File: src/rtl/bids22_pkg.sv
// ============================================================================
// Package : bids22_pkg
// Shared types, error codes and winner resolution for the bid result log.
// Revision: 1.0
// ============================================================================
`default_nettype none

package bids22_pkg;

    typedef enum logic [1:0] {
        WIN_NONE = 2'b00,
        WIN_X    = 2'b01,
        WIN_Y    = 2'b10,
        WIN_Z    = 2'b11
    } winner_e;

    localparam logic [2:0] ERR_DUP      = 3'b101;
    localparam logic [2:0] ERR_MULTIWIN = 3'b111;

    localparam int REC_RID_W = 16;
    localparam int REC_AMT_W = 32;

    // Default record layout; the FIFO stores the same field order as a flat vector.
    typedef struct packed {
        logic [REC_RID_W-1:0] rid;
        winner_e              winner;
        logic [REC_AMT_W-1:0] amt;
        logic [2:0]           err;
    } result_rec_t;

    function automatic winner_e resolve_winner(input logic x, input logic y, input logic z);
        case ({x, y, z})
            3'b100:  return WIN_X;
            3'b010:  return WIN_Y;
            3'b001:  return WIN_Z;
            default: return WIN_NONE;
        endcase
    endfunction

    function automatic logic is_multi_win(input logic x, input logic y, input logic z);
        return (x & y) | (x & z) | (y & z);
    endfunction

endpackage

`default_nettype wire

File: src/rtl/bid_result_fifo.sv
// ============================================================================
// Module  : bid_result_fifo
// Generic synchronous FIFO of packed result records with explicit occupancy.
// Revision: 1.0
// ============================================================================
`default_nettype none

module bid_result_fifo #(
    parameter int DEPTH = 8,
    parameter int WIDTH = 53
) (
    input  logic                     clk,
    input  logic                     reset_n,
    input  logic                     i_push,
    input  logic [WIDTH-1:0]         i_wr_data,
    input  logic                     i_pop,
    output logic [WIDTH-1:0]         o_rd_data,
    output logic                     o_full,
    output logic                     o_empty,
    output logic [$clog2(DEPTH):0]   o_count
);

    localparam int PTR_W = $clog2(DEPTH);
    localparam int CNT_W = PTR_W + 1;

    logic [WIDTH-1:0] r_mem [DEPTH];
    logic [PTR_W-1:0] r_wptr;
    logic [PTR_W-1:0] r_rptr;
    logic [CNT_W-1:0] r_count;
    logic             w_push;
    logic             w_pop;

    assign o_empty = (r_count == '0);
    assign o_full  = (r_count == CNT_W'(DEPTH));
    assign w_pop   = i_pop && !o_empty;
    // A push into a full FIFO is only legal when the head leaves the same cycle.
    assign w_push  = i_push && (!o_full || w_pop);

    always_ff @(posedge clk or negedge reset_n) begin
        if (!reset_n) begin
            r_wptr  <= '0;
            r_rptr  <= '0;
            r_count <= '0;
        end else begin
            if (w_push) r_wptr <= r_wptr + PTR_W'(1);
            if (w_pop)  r_rptr <= r_rptr + PTR_W'(1);
            if (w_push && !w_pop)      r_count <= r_count + CNT_W'(1);
            else if (w_pop && !w_push) r_count <= r_count - CNT_W'(1);
        end
    end

    always_ff @(posedge clk) begin
        if (w_push) r_mem[r_wptr] <= i_wr_data;
    end

    assign o_rd_data = o_empty ? '0 : r_mem[r_rptr];
    assign o_count   = r_count;

endmodule

`default_nettype wire

File: src/rtl/bid_result_log.sv
// ============================================================================
// Module  : bid_result_log
// Logs one record per auction round into a host-drained FIFO with drop tracking.
// Optional per-winner statistics enabled by macro BID_RESULT_STATS_EN.
// Revision: 1.0
// ============================================================================
`default_nettype none

module bid_result_log
    import bids22_pkg::*;
#(
    parameter int DEPTH = 8,
    parameter int AMT_W = 32,
    parameter int RID_W = 16
) (
    input  logic                   clk,
    input  logic                   reset_n,
    input  logic                   roundOver,
    input  logic                   X_win,
    input  logic                   Y_win,
    input  logic                   Z_win,
    input  logic [AMT_W-1:0]       maxBid,
    input  logic [2:0]             err,
    output logic                   rd_valid,
    input  logic                   rd_ready,
    output logic [RID_W-1:0]       rd_rid,
    output logic [1:0]             rd_winner,
    output logic [AMT_W-1:0]       rd_amt,
    output logic [2:0]             rd_err,
    output logic [$clog2(DEPTH):0] count,
    output logic                   overflow,
    input  logic                   clr_ovf,
`ifdef BID_RESULT_STATS_EN
    output logic [15:0]            x_wins,
    output logic [15:0]            y_wins,
    output logic [15:0]            z_wins,
    output logic [15:0]            none_cnt,
`endif
    output logic [7:0]             drop_cnt
);

    localparam int REC_W = RID_W + 2 + AMT_W + 3;

    logic             r_ro_q;
    logic [RID_W-1:0] r_rid;
    logic             r_overflow;
    logic [7:0]       r_drop_cnt;

    logic             w_cap;
    logic             w_pop;
    logic             w_push;
    logic             w_drop;
    logic             w_full;
    logic             w_empty;
    winner_e          w_win;
    logic             w_multi;
    logic [AMT_W-1:0] w_amt;
    logic [2:0]       w_err;
    logic [REC_W-1:0] w_wr_rec;
    logic [REC_W-1:0] w_rd_rec;

    assign w_cap   = roundOver && !r_ro_q;
    assign w_win   = resolve_winner(X_win, Y_win, Z_win);
    assign w_multi = is_multi_win(X_win, Y_win, Z_win);
    assign w_amt   = (w_win != WIN_NONE) ? maxBid : '0;
    assign w_err   = w_multi ? ERR_MULTIWIN : err;
    assign w_wr_rec = {r_rid, w_win, w_amt, w_err};

    assign rd_valid = !w_empty;
    assign w_pop    = rd_valid && rd_ready;
    assign w_push   = w_cap && (!w_full || w_pop);
    assign w_drop   = w_cap && w_full && !w_pop;

    bid_result_fifo #(
        .DEPTH (DEPTH),
        .WIDTH (REC_W)
    ) u_fifo (
        .clk       (clk),
        .reset_n   (reset_n),
        .i_push    (w_push),
        .i_wr_data (w_wr_rec),
        .i_pop     (w_pop),
        .o_rd_data (w_rd_rec),
        .o_full    (w_full),
        .o_empty   (w_empty),
        .o_count   (count)
    );

    assign {rd_rid, rd_winner, rd_amt, rd_err} = w_rd_rec;

    // Round counter advances on every capture, dropped or not.
    always_ff @(posedge clk or negedge reset_n) begin
        if (!reset_n) begin
            r_ro_q     <= 1'b0;
            r_rid      <= '0;
            r_overflow <= 1'b0;
            r_drop_cnt <= '0;
        end else begin
            r_ro_q <= roundOver;
            if (w_cap) r_rid <= r_rid + RID_W'(1);
            if (w_drop) begin
                r_overflow <= 1'b1;
                if (clr_ovf)                 r_drop_cnt <= 8'd1;
                else if (r_drop_cnt != 8'hFF) r_drop_cnt <= r_drop_cnt + 8'd1;
            end else if (clr_ovf) begin
                r_overflow <= 1'b0;
                r_drop_cnt <= '0;
            end
        end
    end

    assign overflow = r_overflow;
    assign drop_cnt = r_drop_cnt;

`ifdef BID_RESULT_STATS_EN
    logic [15:0] r_x_wins;
    logic [15:0] r_y_wins;
    logic [15:0] r_z_wins;
    logic [15:0] r_none_cnt;

    always_ff @(posedge clk or negedge reset_n) begin
        if (!reset_n) begin
            r_x_wins   <= '0;
            r_y_wins   <= '0;
            r_z_wins   <= '0;
            r_none_cnt <= '0;
        end else if (w_cap) begin
            case (w_win)
                WIN_X:   if (r_x_wins   != 16'hFFFF) r_x_wins   <= r_x_wins   + 16'd1;
                WIN_Y:   if (r_y_wins   != 16'hFFFF) r_y_wins   <= r_y_wins   + 16'd1;
                WIN_Z:   if (r_z_wins   != 16'hFFFF) r_z_wins   <= r_z_wins   + 16'd1;
                default: if (r_none_cnt != 16'hFFFF) r_none_cnt <= r_none_cnt + 16'd1;
            endcase
        end
    end

    assign x_wins   = r_x_wins;
    assign y_wins   = r_y_wins;
    assign z_wins   = r_z_wins;
    assign none_cnt = r_none_cnt;
`endif

endmodule

`default_nettype wire

File: config.mk
export PLATFORM = ihp-sg13g2
export DESIGN_NAME = bid_result_log
export DESIGN_NICKNAME = d
export VERILOG_FILES = /design/src/rtl/bids22_pkg.sv /design/src/rtl/bid_result_fifo.sv /design/src/rtl/bid_result_log.sv
export SDC_FILE = /design/constraint.sdc
export NUM_CORES = 1
export LEC_CHECK = 0
export BUFFER_PORTS_ARGS = -buffer_cell sg13g2_buf_2
export CAP_MARGIN = 10
export CORE_ASPECT_RATIO = 0.7
export CORE_UTILIZATION = 25
export CTS_CLUSTER_SIZE = 6
export DETAILED_ROUTE_END_ITERATION = 8
export SLEW_MARGIN = 20
export SYNTH_ARGS = -nofsm -noshare
export SYNTH_HDL_FRONTEND = slang
export SYNTH_SLANG_ARGS = --single-unit
File: constraint.sdc
create_clock -name clk -period 1.3 [get_ports clk]
set_input_delay 0.26 -clock clk [delete_from_list [all_inputs] [get_ports clk]]
set_output_delay 0.26 -clock clk [all_outputs]
set_load 0.1 [all_outputs]
File: ihp-sg13g2_excerpts/config.mk
# From ihp-sg13g2/config.mk (excerpt)
# A value set with ?= is a default, which the design's own settings replace.
export DONT_USE_CELLS += \
sg13g2_lgcp_1 \
sg13g2_sighold \
sg13g2_slgcp_1 \
sg13g2_dfrbp_2
export IO_PLACER_V ?= Metal2
export IO_PLACER_H ?= Metal3
export CORE_MARGIN ?= 17.5
export PLACE_DENSITY ?= 0.65
export MIN_ROUTING_LAYER    ?= Metal2
export MAX_ROUTING_LAYER    ?= Metal5
File: ihp-sg13g2_excerpts/tech.lef
# From ihp-sg13g2/lef/sg13g2_tech.lef (excerpt)
LAYER Metal1
  TYPE ROUTING ;
  DIRECTION HORIZONTAL ;
  PITCH 0.42 ;
  WIDTH 0.16 ;
END Metal1
LAYER Metal2
  TYPE ROUTING ;
  DIRECTION VERTICAL ;
  PITCH 0.48 ;
  WIDTH 0.20 ;
END Metal2
LAYER Metal3
  TYPE ROUTING ;
  DIRECTION HORIZONTAL ;
  PITCH 0.42 ;
  WIDTH 0.20 ;
END Metal3
LAYER Metal4
  TYPE ROUTING ;
  DIRECTION VERTICAL ;
  PITCH 0.48 ;
  WIDTH 0.20 ;
END Metal4
LAYER Metal5
  TYPE ROUTING ;
  DIRECTION HORIZONTAL ;
  PITCH 0.42 ;
  WIDTH 0.20 ;
END Metal5
# From ihp-sg13g2/lef/sg13g2_stdcell.lef (excerpt)
SITE CoreSite
  CLASS CORE ;
  SIZE 0.48 BY 3.78 ;
END CoreSite
File: ihp-sg13g2_excerpts/setRC.tcl
# From ihp-sg13g2/setRC.tcl (excerpt)
# kohm/um and pF/um, for estimates until the routed wires are extracted.
set_layer_rc -layer Metal2 -resistance 2.53519E-03 -capacitance 1.69121E-04
set_layer_rc -layer Metal3 -resistance 1.54329E-03 -capacitance 1.82832E-04
set_layer_rc -layer Metal4 -resistance 6.31424E-04 -capacitance 1.66454E-04
set_layer_rc -layer Metal5 -resistance 6.84051E-04 -capacitance 8.57431E-05
set_wire_rc -signal -resistance 2.07259E-03 -capacitance 1.73072E-04
set_wire_rc -clock -resistance 2.48603E-03 -capacitance 1.44812E-04
File: ihp-sg13g2_excerpts/cells.lib
/* Excerpt of the cell library that the flow read, with its values unchanged. Cells: for some kinds
   of gate, the type with the most instances after synthesis of run 1. It also covers part of the
   worst setup path after synthesis of run 1. Delay tables are given for some arcs of that path, cut
   to the rows and columns near its slews and loads. Where several tables fit an arc's edges, the
   slowest sets its delay; tables that set no delay on this path are left out. Other cells,
   attributes and tables are omitted. */
/* ihp-sg13g2/lib/sg13g2_stdcell_typ_1p20V_25C.lib */
library (sg13g2_stdcell_typ_1p20V_25C) {
  delay_model : table_lookup;
  capacitive_load_unit (1,pf);
  leakage_power_unit : "1pW";
  time_unit : "1ns";
  voltage_unit : "1V";
  nom_temperature : 25;
  nom_voltage : 1.2;
  operating_conditions (sg13g2_stdcell_typ_1p20V_25C) {
    process : 1;
    temperature : 25;
    voltage : 1.2;
  }
  lu_table_template (TIMING_DELAY_7x7ds1) {
    variable_1 : input_net_transition;
    variable_2 : total_output_net_capacitance;
  }
  cell (sg13g2_a21oi_1) {
    area : 9.072;
    pin (Y) {
      direction : "output";
      function : "!((A1*A2)+B1)";
      timing () {
        related_pin : "B1";
        timing_sense : negative_unate;
        timing_type : combinational;
        when : "(A1 * !A2)";
        cell_rise (TIMING_DELAY_7x7ds1) {
          index_1 ("0.0186, 0.0966");
          index_2 ("0.039, 0.0648, 0.108, 0.18");
          values ( \
            "0.26846, 0.41776, 0.667508, 1.08338", \
            "0.303945, 0.453705, 0.703854, 1.11994" \
          );
        }
      }
    }
    pin (A1) {
      direction : "input";
      capacitance : 0.00301392;
    }
    pin (A2) {
      direction : "input";
      capacitance : 0.00304949;
    }
    pin (B1) {
      direction : "input";
      capacitance : 0.00287829;
    }
  }
  cell (sg13g2_buf_16) {
    area : 45.36;
    pin (X) {
      direction : "output";
      function : "A";
      timing () {
        related_pin : "A";
        timing_sense : positive_unate;
        timing_type : combinational;
        cell_rise (TIMING_DELAY_7x7ds1) {
          index_1 ("0.3294, 0.6408");
          index_2 ("0.001, 0.3744");
          values ( \
            "0.153532, 0.234971", \
            "0.20233, 0.294003" \
          );
        }
      }
    }
    pin (A) {
      direction : "input";
      capacitance : 0.0170499;
    }
  }
  cell (sg13g2_buf_2) {
    area : 9.072;
    pin (X) {
      direction : "output";
      function : "A";
      timing () {
        related_pin : "A";
        timing_sense : positive_unate;
        timing_type : combinational;
        cell_fall (TIMING_DELAY_7x7ds1) {
          index_1 ("0.0186, 0.0966");
          index_2 ("0.001, 0.0468, 0.078");
          values ( \
            "0.0610477, 0.122568, 0.157706", \
            "0.0973287, 0.160149, 0.195372" \
          );
        }
      }
    }
    pin (A) {
      direction : "input";
      capacitance : 0.00261926;
    }
  }
  cell (sg13g2_dfrbpq_1) {
    area : 48.9888;
    cell_leakage_power : 510.516;
    pin (Q) {
      direction : "output";
      function : "IQ";
      timing () {
        related_pin : "CLK";
        timing_sense : non_unate;
        timing_type : rising_edge;
        cell_rise (TIMING_DELAY_7x7ds1) {
          index_1 ("0.0186, 0.0966, 0.174");
          index_2 ("0.108, 0.18");
          values ( \
            "0.456284, 0.655461", \
            "0.494267, 0.693571", \
            "0.519756, 0.718981" \
          );
        }
      }
    }
    pin (CLK) {
      direction : "input";
      capacitance : 0.00276968;
    }
    pin (D) {
      direction : "input";
      capacitance : 0.00141962;
    }
    pin (RESET_B) {
      direction : "input";
      capacitance : 0.00508666;
    }
    ff (IQ,IQN) {
      clear : "RESET_B'";
      clocked_on : "CLK";
      next_state : "D";
    }
  }
  cell (sg13g2_mux2_1) {
    area : 18.144;
    cell_leakage_power : 246.339;
    pin (X) {
      direction : "output";
      function : "(!S*A0)+(S*A1)";
    }
    pin (A0) {
      direction : "input";
      capacitance : 0.00278055;
    }
    pin (A1) {
      direction : "input";
      capacitance : 0.00288461;
    }
    pin (S) {
      direction : "input";
      capacitance : 0.00505031;
    }
  }
  cell (sg13g2_nand2_1) {
    area : 7.2576;
    cell_leakage_power : 81.2456;
    pin (Y) {
      direction : "output";
      function : "!(A*B)";
    }
    pin (A) {
      direction : "input";
      capacitance : 0.00288593;
    }
    pin (B) {
      direction : "input";
      capacitance : 0.00297812;
    }
  }
  cell (sg13g2_nor4_1) {
    area : 10.8864;
    pin (Y) {
      direction : "output";
      function : "!(A+B+C+D)";
      timing () {
        related_pin : "D";
        timing_sense : negative_unate;
        timing_type : combinational;
        cell_fall (TIMING_DELAY_7x7ds1) {
          index_1 ("0.0186, 0.0966");
          index_2 ("0.001, 0.0234");
          values ( \
            "0.0254532, 0.076734", \
            "0.0511428, 0.123533" \
          );
        }
      }
    }
    pin (A) {
      direction : "input";
      capacitance : 0.00298675;
    }
    pin (B) {
      direction : "input";
      capacitance : 0.003003;
    }
    pin (C) {
      direction : "input";
      capacitance : 0.00297233;
    }
    pin (D) {
      direction : "input";
      capacitance : 0.00283259;
    }
  }
}
# ---- After elaboration in Yosys (flattened, before gate mapping)
# Memory sizes are Yosys's and may differ from the RTL's.
# Index checks and enable logic that the tools add are counted.
dict set report classes {
  addsub 6
  n_mul 0
  div_mod_pow 0
  order_cmp 0
  eq_ne 5
  shifts 0
  mux 14
  bitwise 5
  reduce_logical 23
}
# cell count
set op_table {}
lappend op_table {{$mux W53} 1}
lappend op_table {{$mux W32} 1}
lappend op_table {{$mux W8} 4}
lappend op_table {{$add A16 B1 Y16 const B} 1}
lappend op_table {{$logic_and A1 B1 Y1} 9}
lappend op_table {{$add A8 B1 Y8 const B} 1}
lappend op_table {{$mux W4} 2}
lappend op_table {{$ne A8 B8 Y1 const B} 1}
lappend op_table {{$reduce_bool A2 Y1} 4}
lappend op_table {{$add A3 B1 Y3 const B} 2}
lappend op_table {{$logic_not A1 Y1} 6}
lappend op_table {{$pmux W2 S3} 1}
lappend op_table {{$add A4 B1 Y4 const B} 1}
lappend op_table {{$eq A4 B4 Y1 const B} 1}
lappend op_table {{$logic_not A4 Y1} 1}
lappend op_table {{$mux W1} 4}
lappend op_table {{$sub A4 B1 Y4 const B} 1}
lappend op_table {{$and A1 B1 Y1} 3}
lappend op_table {{$eq A3 B1 Y1 const B} 1}
lappend op_table {{$eq A3 B2 Y1 const B} 1}
lappend op_table {{$eq A3 B3 Y1 const B} 1}
lappend op_table {{$mux W3} 1}
lappend op_table {{$logic_or A1 B1 Y1} 2}
lappend op_table {{$or A1 B1 Y1} 2}
lappend op_table {{$reduce_and A2 Y1} 1}
dict set report word_totals {
  ff_bits 36
  latch_bits 0
  ram_bits 424
  mem_bits_ro 0
  in_bits 43
  out_inout_bits 67
  word_cells 61
  n_memories 1
}
# name depth width read_ports rd_ports_with_merged_regs wr line
set mem_list {}
lappend mem_list {u_fifo.r_mem 8 53 1 0 1 bid_result_fifo.sv:26} ;# logic [WIDTH-1:0] r_mem [DEPTH];

# ---- Logic depth before layout (Yosys ltp)
# Gate-level depths: netlist of run 1.
dict set report logic_depth {
  ltp_word 10
  ltp_mapped 9
  mapped_depth_nobuf 4
}

# ---- Cells and area by module
# From an unflattened synthesis of run 1, not the netlist that was laid out.
dict set report unflattened {
  cells_unflattened 1448
  hier_area_um2 40076.1
}
# module instances cells_each area_per_inst_um2
set by_module_without_submodules {}
lappend by_module_without_submodules {bid_result_fifo 1 1289 37459.8}
lappend by_module_without_submodules {bid_result_log 1 159 2616.4}

# ---- Worst setup path before layout of run 1
# No wires, ideal clock.
dict set report synth_timing {
  path_kind {register -> output}
  startpoint {register u_fifo.r_count[3] (netlist: u_fifo.o_count[3])}
  endpoint {output port rd_amt[0]}
  arrival_time_ns 1.556
  slack_ns -0.516
  stages_incl_launch_ff 6
  path_cell_list {dfrbpq_1 buf_16 nor4_1 buf_2 buf_2 a21oi_1}
}
dict set report synth_via {
  elab_chain_len 2
}
# element line
set synth_lines {}
lappend synth_lines {{start, declared} bid_result_fifo.sv:29} ;# logic [CNT_W-1:0] r_count;
lappend synth_lines {{start signal, assigned} bid_result_fifo.sv:47} ;# if (w_push && !w_pop) r_count <= r_count + CNT_W'(1);
lappend synth_lines {{start signal, assigned} bid_result_fifo.sv:48} ;# else if (w_pop && !w_push) r_count <= r_count - CNT_W'(1);
lappend synth_lines {{$logic_not A4 Y1} bid_result_fifo.sv:33} ;# assign o_empty = (r_count == '0);
lappend synth_lines {{$mux W53} bid_result_fifo.sv:56} ;# assign o_rd_data = o_empty ? '0 : r_mem[r_rptr];
lappend synth_lines {{end, declared} bid_result_log.sv:28} ;# output logic [AMT_W-1:0] rd_amt,
# Every way passes these cells.

# ---- Worst setup path in the final report of run 1
dict set report layout_timing {
  startpoint {register u_fifo.r_rptr[0]}
  endpoint {output port rd_amt[3]}
}
dict set report layout_via {
  elab_chain_len 2
}
# element line
set layout_lines {}
lappend layout_lines {{start, declared} bid_result_fifo.sv:28} ;# logic [PTR_W-1:0] r_rptr;
lappend layout_lines {{start signal, assigned} bid_result_fifo.sv:46} ;# if (w_pop) r_rptr <= r_rptr + PTR_W'(1);
lappend layout_lines {{$mem_v2 Z8 W53} n/a}
lappend layout_lines {{$mux W53} bid_result_fifo.sv:56}
# Every way passes these cells.

# ---- Cells and area after synthesis of run 1, for the excerpt's cell types
# cell_type count total_area_um2
set synth_cell_usage {}
lappend synth_cell_usage {dfrbpq_1 460 22534.8}
lappend synth_cell_usage {mux2_1 429 7783.8}
lappend synth_cell_usage {nand2_1 65 471.7}
lappend synth_cell_usage {a21oi_1 61 553.4}
lappend synth_cell_usage {buf_16 37 1678.3}
lappend synth_cell_usage {buf_2 24 217.7}
lappend synth_cell_usage {nor4_1 2 21.8}
lappend synth_cell_usage {{other types (29)} 435 7707.5}
lappend synth_cell_usage {total 1513 40969.1}

# ---- Slew, load and delay along the worst setup path after synthesis of run 1
# No wires, ideal clock.
dict set report synth_launch {
  path_kind {register -> output}
  launch_clock_arrival_ns 0.0000
}
# cell_type arc edges in_slew_ns fanout load_pF arc_delay_ns
set synth_arcs {}
lappend synth_arcs {dfrbpq_1 CLK->Q rise->rise 0.0000 2 0.1173 0.4730}
lappend synth_arcs {buf_16 A->X rise->rise 0.4798 5 0.0141 0.1801}
lappend synth_arcs {nor4_1 D->Y rise->fall 0.0387 2 0.0054 0.0433}
lappend synth_arcs {buf_2 A->X fall->fall 0.0416 10 0.0272 0.1072}
lappend synth_arcs {buf_2 A->X fall->fall 0.0542 10 0.0281 0.1143}
lappend synth_arcs {a21oi_1 B1->Y fall->rise 0.0556 1 0.1000 0.6385}
dict set report synth_capture {
  arrival_time_ns 1.5564
  t_required_ns 1.0400
  slack_ns -0.5164
}

==> results.cfg, run 1 <==
[drt]
final_antenna_net_count = 0
vias = 12840
metal2_length_um = 35530
drtIter0Drc = 385
dr_wl_metal3_um = 39560
finalWirelength_um = 75310
dr.pass1.iters = 5
wl_per_cell_um = 32.73
metal4_length_um = 200
avgViaCountPerCell = 5.578
drc_errors = 0
routed.top_layer = Metal5

[layout]
fin_util = 0.3436
stdcell_area_um2 = 55870
fin_cells = 2301
n_fill_cell = 9781
nets = 2339
drive_above_1_share = 0.2377
antennaDiodeCount = 0
areaGrowthSynthToFinish_pct = 36.36

[clocking]
clock-sinks = 460
clk_latency_ns = 0.33
cts_buffers = 94
clockBufferDepth = 3
cts_tree = done
htree_levels = 4
clkTransAtPathRegs_ns = 0.02
holdBufCountCts = 0
cts-root-buf = buf_16

[timing]
min_period_over_period = 1.241
finalSetupViolations = 475
rsz0062_at_grt = true
slew_viol_final = 0
clock_skew_ns = 0.01014
fmax_ghz = 0.6197
hold_viol = 0
max_slew_margin = 0.9004
drv_fanout = 1
setup_ws_ns = -0.3136
finalSetupTns_ns = -58.17
min_period_ns = 1.614
whs_ns = 0.1127
worst_pin_slew_ns = 0.2498

[die]
taps = 0
coreArea_um2 = 162600
ios = 110
die_y_um = 373.7
initial_core_util = 0.2519
row_count = 89
die_w_um = 518.9
die_area_um2 = 193900

[power_and_ir_drop]
pwr-share-clk = 0.217
p_int_mw = 53.82
total_power_mw = 72.35
p_leak_nw = 7266
combinationalPowerShare = 0.378
vdd_drop_max_uv = 23390
power.switching_mw = 18.52
p_seq_frac = 0.404
swShare = 0.2560
power_density_nw_per_um2 = 1295

[global_route]
grt.overflow.total = 0
grt_max_degree = 17
grt_use_total = 0.04971
grt_pass1_vias = 14760
grt_pass1_wl_um = 111300
antenna_found_initial = 0

[run_status]
status = complete, but fails checks
violations = fanout limit, setup timing

[yosys]
synthCells = 1513
ys_types = 36
syn_area_per_cell_um2 = 27.08
seq_area_frac_synth = 0.5500
yosysWarnings = 1
ys_seq_elements = 460
synth-main-ff-cell = dfrbpq_1
syn-cell-area_um2 = 40970

[setup_path]
critPathCaptureType = output port
critPathLaunchType = register
arrival_ns = 1.35
worstSetupPathType = reg2out
critPathMaxFanout = 8
cp.required_ns = 1.04

[placed_design]
hpwl_um = 55070
placed_cells = 2138
gp_congestion = 0.4732
pre_cts_ws_ns = -0.8220
postPlaceCellArea_um2 = 48250
port_buffers = 109

[hold_path]
hold_path.class = in2reg

[run]
cap_violations = 0
layout make-up:
type	instances	area (um^2)	share of cell area
repair buffers	441	10310	0.1846
flip-flops and latches	460	22550	0.4036
tie cells	424	3077	0.05508
clock inverters	1	7.258	0.0001299
clock buffers	100	4422	0.07915
multi-input cells	863	15430	0.2762
inverters	12	72.58	0.001299
flip-flops by register name, indices dropped and copies added, names as in the netlist:
signal and flops:
u_fifo.o_count 4, u_fifo.r_wptr 3, u_fifo.r_rptr 3, drop_cnt 8, r_ro_q 1, r_rid 16, overflow 1, u_fifo.r_mem 424
metal layers:
metal	GRT usage	vias up
Metal2	0.1009	5739
Metal3	0.09739	57
Metal4	0.00004336	6
Metal1	-	7033
Metal5	0	-
synth_stat cells (18+ instances only):
| master | number | area (um^2) |
|---|---|---|
| dfrbpq_1 | 460 | 22530 |
| mux2_1 | 429 | 7784 |
| mux4_1 | 106 | 4039 |
| nand2_1 | 65 | 471.7 |
| a21oi_1 | 61 | 553.4 |
| nand2b_1 | 55 | 499.0 |
| buf_1 | 50 | 362.9 |
| buf_4 | 49 | 711.2 |
| buf_16 | 37 | 1678 |
| and2_1 | 33 | 299.4 |
| buf_2 | 24 | 217.7 |
| xnor2_1 | 20 | 290.3 |
| nor2_1 | 18 | 130.6 |
worst paths after layout:
path	start	endpoint	slack, ns	depth (start not counted)
max in group asynchronous	reset_n	r_rid[5]	0.75	2
worst min-delay path	clr_ovf	drop_cnt[7]	0.11	2
worst max register to register	u_fifo.o_count[3]	u_fifo.r_mem[1][7]	-0.19	11
worst min register to register	r_rid[15]	r_rid[15]	0.27	1
min in group asynchronous	reset_n	r_rid[12]	0.23	1
worst max-delay path	u_fifo.r_rptr[0]	rd_amt[3]	-0.31	7
power by group through the flow:
stage / logic [mW] / registers [mW] / clock network (mW)
floorplan: 16.6 / 28.6 / 0
global placement: 25.9 / 29.3 / 0
detailed placement: 26.0 / 29.4 / 0
CTS: 27.1 / 29.3 / 15.9
global route: 28.8 / 29.7 / 16.4
finish: 27.4 / 29.2 / 15.7
timing repair:
action / 4_1_cts / 5_1_grt
setup endpoints to repair: 265 / 475
resized for setup: 141 / 113
setup buffers: 26 / 48
pin swaps: 41 / 33
worst max-delay path: stages, from the launching register on:
cell and delay (ns):
dfrbpq_2 0.19, buf_16 0.09, buf_8 0.10, buf_8 0.09, mux4_1 0.23, nand2b_1 0.08
a21oi_2 0.11, buf_16 0.12
kinds of logic (layout without fill, tap and decap cells):
kind of cell | count (synthesis) | in the layout | synth area share
multiplexers | 535 | 535 | 0.2886
flip-flops | 460 | 460 | 0.5500
AND/OR/NAND/NOR | 230 | 230 | 0.05168
buffers and inverters | 189 | 554 | 0.08392
AO/OA/AOI/OAI | 71 | 71 | 0.01603
XOR/XNOR | 27 | 27 | 0.009566
other | 1 | 424 | 0.0001771
placed cells by master, fill, tap and decap left out, types with 2 or more instances in the layout:
cell type / netlist / routed
and3_1: 2 / 2
mux2_1: 429 / 429
dfrbpq_2: 0 / 6
and2_1: 33 / 33
tiehi: 1 / 424
a21oi_2: 0 / 53
or2_1: 4 / 4
nor3_1: 9 / 8
nand2_2: 0 / 34
nor2b_1: 4 / 4
or4_1: 2 / 2
nand4_1: 7 / 7
o21ai_1: 6 / 6
inv_2: 1 / 2
xor2_1: 7 / 7
buf_4: 49 / 14
nand2b_1: 55 / 55
nand2_1: 65 / 31
buf_2: 24 / 84
inv_1: 11 / 10
buf_8: 17 / 105
nand3_1: 11 / 11
a21oi_1: 61 / 8
nor4_2: 8 / 10
dfrbpq_1: 460 / 454
nor2_1: 18 / 18
buf_1: 50 / 106
mux4_1: 106 / 106
nor3_2: 1 / 2
a22oi_1: 2 / 2
nor2_2: 2 / 2
and4_1: 5 / 5
xnor2_1: 20 / 20
buf_16: 37 / 232
Power figures use the tool's default switching activity.
==> run 2, diff against run 1 <==
- REMOVE_ABC_BUFFERS: not set -> 1
- SLEW_MARGIN: 20 -> 5
- clock period: 1.3 -> 1.76 ns (I/O delays scaled with it)
==> results.cfg, run 2 (synthesis results as in run 1) <==
[timing]
min_period_ns = 1.778
max_slew_margin = 0.8843
clock_skew_ns = 0.01005
fmax_ghz = 0.5626
whs_ns = 0.1297
worst_pin_slew_ns = 0.2900
slew_viol_final = 0
finalSetupViolations = 6
rsz0062_at_grt = true
setup_ws_ns = -0.01761
drv_fanout = 1
min_period_over_period = 1.010
hold_viol = 0

[layout]
final_cell_mix = 454 x dfrbpq_1, 429 x mux2_1, 424 x tiehi
drive_above_1_share = 0.2018
fin_cells = 2205
fin_util = 0.3187
final_common_cell = dfrbpq_1
largest_reg_flops = 424
stdcell_area_um2 = 51830
n_fill_cell = 10050
areaGrowthSynthToFinish_pct = 26.51
nets = 2246
regMostFlops = u_fifo.r_mem
antennaDiodeCount = 0

[drt]
finalWirelength_um = 73840
wl_per_cell_um = 33.49
drc_errors = 0
drtIter0Drc = 350
dr.pass1.iters = 4
vias = 12580
avgViaCountPerCell = 5.707
final_antenna_net_count = 0

[power_and_ir_drop]
combinationalPowerShare = 0.369
p_int_mw = 39.11
total_power_mw = 52.61
pwr-share-clk = 0.220
power.switching_mw = 13.49
power_density_nw_per_um2 = 1015
swShare = 0.2564
p_seq_frac = 0.411
vdd_drop_max_uv = 20920
p_leak_nw = 7396

[setup_path]
critPathCaptureType = output port
rr_worst_depth = 7
reg2reg_setup_slack_ns = 0.15
worstReg2RegStart = u_fifo.o_count[2]
arrival_ns = 1.43
critPathLaunchType = register
r2r-end = u_fifo.r_mem[2][22]
critPathMaxFanout = 8
cp.required_ns = 1.41
worstSetupPathType = reg2out

[placed_design]
port_buffers = 109
hpwl_um = 54110
gp_congestion = 0.4815
placed_cells = 2077
postPlaceCellArea_um2 = 45990

[clocking]
htree_levels = 4
cts_buffers = 94
clk_latency_ns = 0.33
clockBufferDepth = 3
cts-root-buf = buf_16
clkTransAtPathRegs_ns = 0.02
holdBufCountCts = 0
clock-sinks = 460
cts_tree = done

[hold_path]
worstHoldPathCells = 1
worstHoldStart = roundOver
hold_path.class = in2reg
min_to = r_ro_q

[die]
coreArea_um2 = 162600
die_area_um2 = 193900
initial_core_util = 0.2519
ios = 110
die_y_um = 373.7
row_count = 89
taps = 0
die_w_um = 518.9

[run]
cap_violations = 0

[global_route]
grt_pass1_vias = 14290
grt.overflow.total = 0
grt_pass1_wl_um = 109800
antenna_found_initial = 0
grt_use_total = 0.04912
grt_max_degree = 17

[run_status]
violations = fanout limit, setup timing
status = complete, but fails checks
run 2: changes by cell type in the layout (fill, tap and decap cells not counted), moves of 9 or more:
cell,change
buf_4,+14
buf_16,-66
buf_8,-55
nand2_1,+13
nand2_2,-13
buf_1,-9
buf_2,+20
run 2: power by group through the flow:
stage	registers, mW	clock network, mW	logic [mW]
5_1_grt	22.0	12.1	20.5
3_5_place_dp	21.7	0	18.2
3_3_place_gp	21.7	0	18.1
6_report	21.6	11.6	19.4
2_1_floorplan	21.8	0	10.7
4_1_cts	21.6	11.7	19.1
run 2: layout make-up:
cell class	instances	area [um^2]	area share
multi-input combinational	863	15360	0.2964
tie	424	3077	0.05937
timing repair buffer	348	6363	0.1228
inverter	12	72.58	0.001400
clock inverter	1	7.258	0.0001400
clock buffer	97	4400	0.08489
sequential	460	22550	0.4350
run 2: worst max-delay path by stage:
stage / from / to / slack [ns] / cells past startpoint
floorplan: u_fifo.r_rptr[0] / rd_amt[0] / -3.06 / 3
global placement: roundOver / u_fifo.r_mem[1][10] / -0.07 / 7
detailed placement: u_fifo.r_rptr[0] / rd_err[1] / -0.04 / 7
CTS: u_fifo.r_rptr[0] / rd_rid[15] / -0.08 / 7
global route: u_fifo.r_rptr[0] / rd_amt[2] / -0.14 / 7
finish: u_fifo.r_rptr[0] / rd_amt[28] / -0.02 / 7
run 2: metrics by stage:
step	setup TNS [ns]	setup WS, ns
after global routing	-4.287	-0.1404
after CTS	-1.230	-0.07600
final	-0.05645	-0.01761
after detailed placement	-0.1916	-0.04144
after floorplan	-748.10	-3.063
after global placement	-0.9428	-0.06511
run 2: what timing repair did:
action                     in CTS  in global routing
setup buffers                  15                 22
resized for setup             118                 65
setup endpoints to repair      53                 80
pin swaps                      20                 32
run 2: critical path: stages, from the launching register on:
cell and delay [ns]:
dfrbpq_2 0.25, buf_16 0.12, buf_16 0.08, buf_16 0.08, mux4_1 0.22, nand2_2 0.06, a21oi_2 0.15, buf_16 0.13
run 2: metal layers:
layer    GRT usage  up-vias  routed length, um
Metal3     0.09730       34              39690
Metal2     0.09836     5707              33990
Metal1           -     6843                  -
Metal4  0.00002168        0                161
Metal5           0        -                  0
==> run 3, diff against run 2 <==
- SKIP_LAST_GASP: not set -> 1
- SYNTH_HIERARCHICAL: not set -> 1
==> results.cfg, run 3 <==
[run_status]
status = complete, but fails checks
violations = fanout limit, setup timing

[setup_path]
max_stage_delay_ns = 0.18
path_common_cell = buf_1
arrival_ns = 2.05
critPathMaxFanout = 3
critPathCaptureType = register
worstSetupPathType = reg2reg
crit_family = buffers and inverters
path_cells = nor3_2 > nand2b_2 > buf_1 > buf_1 > buf_1 > buf_1 > buf_1 > buf_1 > buf_1 > buf_1 > buf_1 > buf_1 > buf_1 > buf_1 > buf_1 > buf_1 > buf_1 > buf_1 > buf_1 > nand4_1 > xnor2_1
critPathBufInv = 17
critPathLaunchType = register
slowest_stage = dfrbpq_1
cp.required_ns = 1.95

[timing]
finalSetupViolations = 230
fmax_ghz = 0.5374
setup_ws_ns = -0.1009
drv_fanout = 1
clock_skew_ns = 0.01097
worst_pin_slew_ns = 0.4276
rsz0062_at_grt = true
slew_viol_final = 0
min_period_over_period = 1.057
hold_viol = 0
min_period_ns = 1.861
max_slew_margin = 0.8295

[layout]
seqCellArea_um2 = 22540
n_fill_cell = 9591
multi_input_area_um2 = 14270
drive_above_1_share = 0.2069
final_common_cell = dfrbpq_1
antennaDiodeCount = 0
areaGrowthSynthToFinish_pct = 34.21
fin_util = 0.3382
nets = 2274
final_cell_mix = 457 x dfrbpq_1, 425 x mux2_1, 424 x tiehi
regMostFlops = u_fifo/r_mem
largest_reg_flops = 424

[die]
die_area_um2 = 190000
die_y_um = 370.0
row_count = 88
die_w_um = 513.6
coreArea_um2 = 159000
ios = 110
taps = 0
initial_core_util = 0.2520

[drt]
dr.pass1.iters = 4
vias = 12630
final_antenna_net_count = 0
finalWirelength_um = 74210
drc_errors = 0
wl_per_cell_um = 33.23
avgViaCountPerCell = 5.657
drtIter0Drc = 389

[power_and_ir_drop]
power.switching_mw = 12.87
combinationalPowerShare = 0.371
pwr-share-clk = 0.227
power_density_nw_per_um2 = 947.5
p_seq_frac = 0.401
swShare = 0.2526
p_leak_nw = 7119
vdd_drop_max_uv = 12830
p_int_mw = 38.08
total_power_mw = 50.96

[global_route]
grt_use_total = 0.04955
grt.overflow.total = 0
grt_max_degree = 17
grt_pass1_wl_um = 109000
antenna_found_initial = 0
grt_pass1_vias = 14220

[clocking]
clk_latency_ns = 0.33
clockBufferDepth = 3
cts_buffers = 94
clock-sinks = 460
cts_tree = done
cts-root-buf = buf_16
holdBufCountCts = 0
htree_levels = 4
clkTransAtPathRegs_ns = 0.02

[yosys]
synth-main-ff-cell = dfrbpq_1
syn-cell-area_um2 = 40080
yosysWarnings = 4
synth_top_area_frac = 0.5623
synthCells = 1448
synth_area_leaders = dfrbpq_1 56%, mux2_1 19%, mux4_1 10%
yosysMostFrequentCell = dfrbpq_1
syn_area_per_cell_um2 = 27.68
synthTopCellsByCount = 460 x dfrbpq_1, 425 x mux2_1, 106 x mux4_1
seq_area_frac_synth = 0.5623
ys_seq_elements = 460
synth_area_leader_cell = dfrbpq_1
ys_types = 33

[placed_design]
hpwl_um = 53780
gp_congestion = 0.4727
pre_cts_ws_ns = -0.1003
port_buffers = 109

[run]
cap_violations = 0

[hold_path]
hold_path.class = in2reg
[run 3: final cells by class]
type                       instances  area share
multi-input combinational        771      0.2654
sequential                       460      0.4190
timing repair buffer             420      0.1675
clock buffer                      97     0.08180
tie                              424     0.05721
inverter                          60    0.008973
clock inverter                     1   0.0001349
[run 3: metrics by stage]
stage | cell area, um^2 | cells | hold WS [ns] | setup TNS, ns
finish | 53790 | 2233 | 0.1699 | -3.789
global route | 53790 | 2233 | 0.1322 | -63.37
CTS | 52010 | 2168 | 0.1024 | -5.472
detailed placement | 46320 | 2050 | 0.2739 | -8.645
global placement | 46320 | 2050 | 0.2723 | -2.090
floorplan | 40200 | 1715 | 0.2692 | -1206.17
[run 3: final timing paths]
path                              startpoint          endpoint  slack (ns)  cells past startpoint
max                        u_fifo/o_count[2]  u_fifo/r_rptr[2]       -0.10                     21
min                                roundOver            r_ro_q        0.17                      1
max reg2reg                u_fifo/o_count[2]  u_fifo/r_rptr[2]       -0.10                     21
min reg2reg                        r_rid[15]         r_rid[15]        0.28                      1
max in group asynchronous            reset_n         r_rid[10]        1.04                      3
min in group asynchronous            reset_n          overflow        0.26                      1
[run 3: cell families after synthesis]
family,Yosys count,share of synthesized area
simple gates,144,0.03486
compound gates,70,0.01837
mux,531,0.2932
other cells,1,0.0001811
xor+xnor,26,0.009417
buf+inv,216,0.08167
flops,460,0.5623
[run 3: power by group through the flow]
stage / Clock [mW] / Combinational (mW) / Sequential [mW]
floorplan: 0 / 9.80 / 20.6
CTS: 11.6 / 18.4 / 20.5
detailed placement: 0 / 17.0 / 20.6
global route: 12.1 / 19.9 / 20.7
finish: 11.6 / 18.9 / 20.5
global placement: 0 / 17.0 / 20.5
[run 3: repair_timing]
item / 4_1_cts / 5_1_grt
gates resized for setup: 157 / 100
pin swaps: 41 / 26
setup buffers: 23 / 68
setup endpoints to repair: 284 / 361
[run 3: per-layer routing]
layer / part of all wire / vias to the layer above / global-route usage / routed length [um]
Metal1: - / 6862 / - / -
Metal2: 0.46 / 5692 / 0.09811 / 34440
Metal3: 0.53 / 79 / 0.09903 / 39490
Metal4: 0.0037 / 0 / 0 / 274
Metal5: 0 / - / 0 / 0
